[src/rtl/reg_file_2r1w.sv]
// reg_file_2r1w: register file with one write port and two registered read ports.
// Entry 0 always reads as zero. A read of the address being written returns the new data.
module reg_file_2r1w #(
    parameter int SIZE   = 8,
    parameter int DEPTH  = 8,
    parameter int ADDR_W = 3
) (
    input  logic              clk_i,
    input  logic              rst_i,
    input  logic              wr_en_i,
    input  logic [ADDR_W-1:0] wr_addr_i,
    input  logic [SIZE-1:0]   din_i,
    input  logic              rd_en_a_i,
    input  logic [ADDR_W-1:0] rd_addr_a_i,
    output logic [SIZE-1:0]   dout_a_o,
    output logic              valid_a_o,
    input  logic              rd_en_b_i,
    input  logic [ADDR_W-1:0] rd_addr_b_i,
    output logic [SIZE-1:0]   dout_b_o,
    output logic              valid_b_o
);
    typedef enum logic {IDLE, VALID} vstate_e;

    logic [SIZE-1:0] mem_q [DEPTH];
    logic [SIZE-1:0] dout_a_q, dout_a_d, dout_b_q, dout_b_d;
    logic [SIZE-1:0] rdata_a, rdata_b;
    vstate_e         va_q, va_d, vb_q, vb_d;
    logic            wr_ok, ok_a, ok_b;

    // One extra bit lets DEPTH == 2**ADDR_W be compared without overflow.
    always_comb begin
        wr_ok    = wr_en_i && wr_addr_i != '0 && {1'b0, wr_addr_i} < (ADDR_W+1)'(DEPTH);
        ok_a     = rd_addr_a_i != '0 && {1'b0, rd_addr_a_i} < (ADDR_W+1)'(DEPTH);
        ok_b     = rd_addr_b_i != '0 && {1'b0, rd_addr_b_i} < (ADDR_W+1)'(DEPTH);
        rdata_a  = !ok_a ? '0 : (wr_en_i && wr_addr_i == rd_addr_a_i) ? din_i : mem_q[rd_addr_a_i];
        rdata_b  = !ok_b ? '0 : (wr_en_i && wr_addr_i == rd_addr_b_i) ? din_i : mem_q[rd_addr_b_i];
        dout_a_d = rd_en_a_i ? rdata_a : dout_a_q;
        dout_b_d = rd_en_b_i ? rdata_b : dout_b_q;
        va_d     = rd_en_a_i ? VALID : IDLE;
        vb_d     = rd_en_b_i ? VALID : IDLE;
    end

    always_ff @(posedge clk_i or posedge rst_i) begin
        if (rst_i) begin
            for (int i = 0; i < DEPTH; i++) mem_q[i] <= '0;
        end else if (wr_ok) begin
            mem_q[wr_addr_i] <= din_i;
        end
    end

    always_ff @(posedge clk_i or posedge rst_i) begin
        if (rst_i) begin
            dout_a_q <= '0;
            dout_b_q <= '0;
            va_q     <= IDLE;
            vb_q     <= IDLE;
        end else begin
            dout_a_q <= dout_a_d;
            dout_b_q <= dout_b_d;
            va_q     <= va_d;
            vb_q     <= vb_d;
        end
    end

    assign dout_a_o  = dout_a_q;
    assign dout_b_o  = dout_b_q;
    assign valid_a_o = va_q == VALID;
    assign valid_b_o = vb_q == VALID;
endmodule

[config.mk]
export PLATFORM = ihp-sg13g2
export DESIGN_NAME = reg_file_2r1w
export DESIGN_NICKNAME = d
export VERILOG_FILES = /design/src/rtl/reg_file_2r1w.sv
export SDC_FILE = /design/constraint.sdc
export NUM_CORES = 1
export LEC_CHECK = 0
export ABC_CLOCK_PERIOD_IN_PS = 5900
export BUFFER_PORTS_ARGS = -buffer_cell sg13g2_buf_2
export CAP_MARGIN = 20
export CORE_MARGIN = 22
export CORE_UTILIZATION = 63
export DETAILED_ROUTE_END_ITERATION = 10
export PLACE_DENSITY = 0.87
export SLEW_MARGIN = 20
export SYNTH_ARGS = -nofsm -noshare
export SYNTH_HDL_FRONTEND = slang
export SYNTH_SLANG_ARGS = --single-unit
export TNS_END_PERCENT = 20
[constraint.sdc]
create_clock -name clk_i -period 5.9 [get_ports clk_i]
set_input_delay 1.475 -clock clk_i [delete_from_list [all_inputs] [get_ports clk_i]]
set_output_delay 1.475 -clock clk_i [all_outputs]
set_load 0.05 [all_outputs]
==> impl_metrics.py <==
metrics = {
    "logic_synthesis": {
        "synth_seq_cells": 74,
        "synthesis.nets": 406,
        "ys_warn_count": 1,
        "ys_types": 20,
        "synthCells": 384,
        "syn_area_per_cell_sq_um": 19.42,
        "syn-cell-area_sq_um": 7455,
        "yosysSeqAreaShare": 0.4862,
    },
    "clocking": {
        "cts_tree": "built",
        "clock-sinks": 74,
        "htreeDepth": 4,
        "clk_latency_ns": 0.34,
        "cts_buffers": 17,
        "root_buffer": "buf_4",
        "cts_resized": 0,
        "ctsHoldBuffers": 0,
        "path_clk_slew_ns": 0.03,
        "clock_path_buffers": 2,
        "cts_setup_buffers": 0,
    },
    "floorplanning": {
        "die_area_sq_um": 23340,
        "row_count": 28,
        "start_util": 0.6493,
        "die_x_um": 152.8,
        "die_h_um": 152.8,
        "tap_cells": 0,
        "coreArea_sq_um": 11480,
        "ioPinCount": 40,
    },
    "drt": {
        "drt_first_pass_iters": 4,
        "wl_metal4_um": 749,
        "postRouteAntennaNets": 0,
        "drtIter0Drc": 179,
        "metal2Wirelength_um": 7086,
        "dr_wl_metal3_um": 6668,
        "avgViaCountPerCell": 7.227,
        "drc_errors": 0,
        "wl_per_cell_um": 32.94,
        "totalWireLength_um": 14530,
        "num_vias": 3187,
    },
    "timing": {
        "drv_fanout": 1,
        "period_minus_slack_ns": 2.721,
        "slew_headroom": 0.5906,
        "tns_ns": 0,
        "slew_viol_final": 0,
        "min_period_over_period": 0.4611,
        "fmax_mhz": 367.6,
        "setup_violations": 0,
        "rsz0062_at_grt": "false",
        "postLayoutSetupSlackWorst_ns": 3.179,
        "fin_worst_skew_ns": 0.004008,
        "finalHoldViolations": 0,
        "worst_slew_pin_slew_ns": 1.026,
    },
    "worst_setup_path": {
        "required_ns": 6.12,
        "reg2reg_depth": 4,
        "startpoint": "rd_addr_a_i[0]",
        "cp_max_fo": 8,
        "cp-endpoint": "dout_a_o[5]",
        "worst_r2r_endpoint": "dout_b_o[4]",
        "end_kind": "register",
        "critPathKind": "in2reg",
        "r2r_setup_slack_ns": 4.95,
        "start_kind": "primary input",
        "arrival_ns": 2.94,
        "r2r-start": "mem_q[36]",
    },
    "place": {
        "dp_hpwl_um": 11080,
        "place_congestion": 0.5177,
        "dp_slack_ns": 2.880,
        "port_buffers": 39,
    },
    "final_layout": {
        "layout.area.seq_sq_um": 3625,
        "drive_above_1_share": 0.1270,
        "utilization": 0.6988,
        "antennaDiodeCount": 0,
        "syn_to_final_growth_pct": 7.617,
        "final_nets": 459,
        "fillers": 533,
        "multi_input_area_sq_um": 3291,
    },
    "grt": {
        "grt_max_degree": 17,
        "grt_pass1_wl_um": 22560,
        "grt_pass1_vias": 3226,
        "antenna_found_initial": 0,
        "gr-total-overflow": 0,
        "grt_usage": 0.08700,
    },
    "outcome": {
        "failed_checks": "fanout limit",
        "status": "finished, violations left",
    },
    "pwr": {
        "ir_drop_v": 0.003450,
        "p_per_area_nw_per_um2": 177.3,
        "leakagePower_nw": 269.5,
        "power_mw": 1.423,
    },
    "min_path": {
        "hold_class": "reg2reg",
    },
    "flow_run": {
        "max-cap-violations": 0,
    },
}
==> critical path, stage by stage <==
cell      delay [ns]
buf_2           0.09
buf_1           0.22
buf_1           0.21
buf_1           0.15
buf_1           0.17
buf_1           0.19
o21ai_1         0.10
a221oi_1        0.18
a21o_1          0.15
==> state kept, by name, summed over array words and instances (netlist names) <==
name       count
dout_a_o       8
dout_b_o       8
mem_q         56
valid_a_o      1
valid_b_o      1
==> cells in the final DEF (no fill, tap or decap), drive strengths merged, types with 3 or more instances in the layout <==
| cell type | count |
|---|---|
| buf | 99 |
| and3 | 3 |
| nor2b | 5 |
| a21o | 16 |
| mux2 | 72 |
| nand4 | 4 |
| nand2b | 48 |
| o21ai | 48 |
| nand3 | 18 |
| xnor2 | 6 |
| a221oi | 32 |
| inv | 9 |
| dfrbpq | 74 |
==> how the worst min path moves through the flow <==
stage               startpoint   endpoint  slack [ns]  depth (start not counted)
global route          mem_q[1]   mem_q[1]        0.34                          1
detailed placement   mem_q[35]  mem_q[35]        0.32                          1
global placement      mem_q[7]   mem_q[7]        0.32                          1
finish               mem_q[26]  mem_q[26]        0.33                          1
floorplan            mem_q[32]  mem_q[32]        0.30                          1
CTS                  mem_q[35]  mem_q[35]        0.33                          1
==> layout make-up <==
class,instances,area share
Clock buffer,17,0.04885
Clock inverter,6,0.004071
Inverter,3,0.002035
Multi-Input combinational cell,259,0.4102
Sequential cell,74,0.4518
Timing Repair Buffer,82,0.08299
==> metal layers <==
metal,GRT usage,up-vias,part of all wire
Metal4,0.002935,5,0.052
Metal2,0.2094,1486,0.49
Metal5,0,-,0.0017
Metal1,-,1562,-
Metal3,0.1435,134,0.46
==> synth_stat cells <==
master,count,area share
nor2b_1,5,0.0061
or3_1,2,0.0034
buf_8,7,0.022
buf_4,4,0.0078
and2_1,2,0.0024
a221oi_1,32,0.062
dfrbpq_1,74,0.49
inv_1,3,0.0022
nand2b_1,48,0.058
nor3_1,2,0.0024
nand2_1,1,0.00097
nand4_1,4,0.0058
a21o_1,16,0.027
nand3_1,18,0.022
o21ai_1,48,0.058
buf_2,17,0.021
and3_1,3,0.0051
xnor2_1,6,0.012
mux2_1,72,0.18
buf_1,20,0.019
==> where the power goes <==
part | total (mW) | internal, mW | switching, mW
sequential | 0.853 | 0.804 | 0.0491
combinational | 0.230 | 0.114 | 0.116
clock | 0.340 | 0.207 | 0.132
total | 1.42 | 1.12 | 0.298
==> through the flow <==
stage	hold slack, ns	cell area [sq um]	cells
5_1_grt	0.3368	8023	441
3_5_place_dp	0.3194	7599	418
4_1_cts	0.3286	8023	441
2_1_floorplan	0.3047	7455	384
3_3_place_gp	0.3163	7599	418
6_report	0.3277	8023	441
==> cells by family (layout without fill, tap and decap cells) <==
kind of cell	after synthesis	count (layout)	synth area share
flops	74	74	0.4862
mux	72	72	0.1752
buf+inv	51	108	0.07228
simple gates	85	85	0.1066
compound gates	96	96	0.1480
xor+xnor	6	6	0.01168
Power figures use the tool's default switching activity.
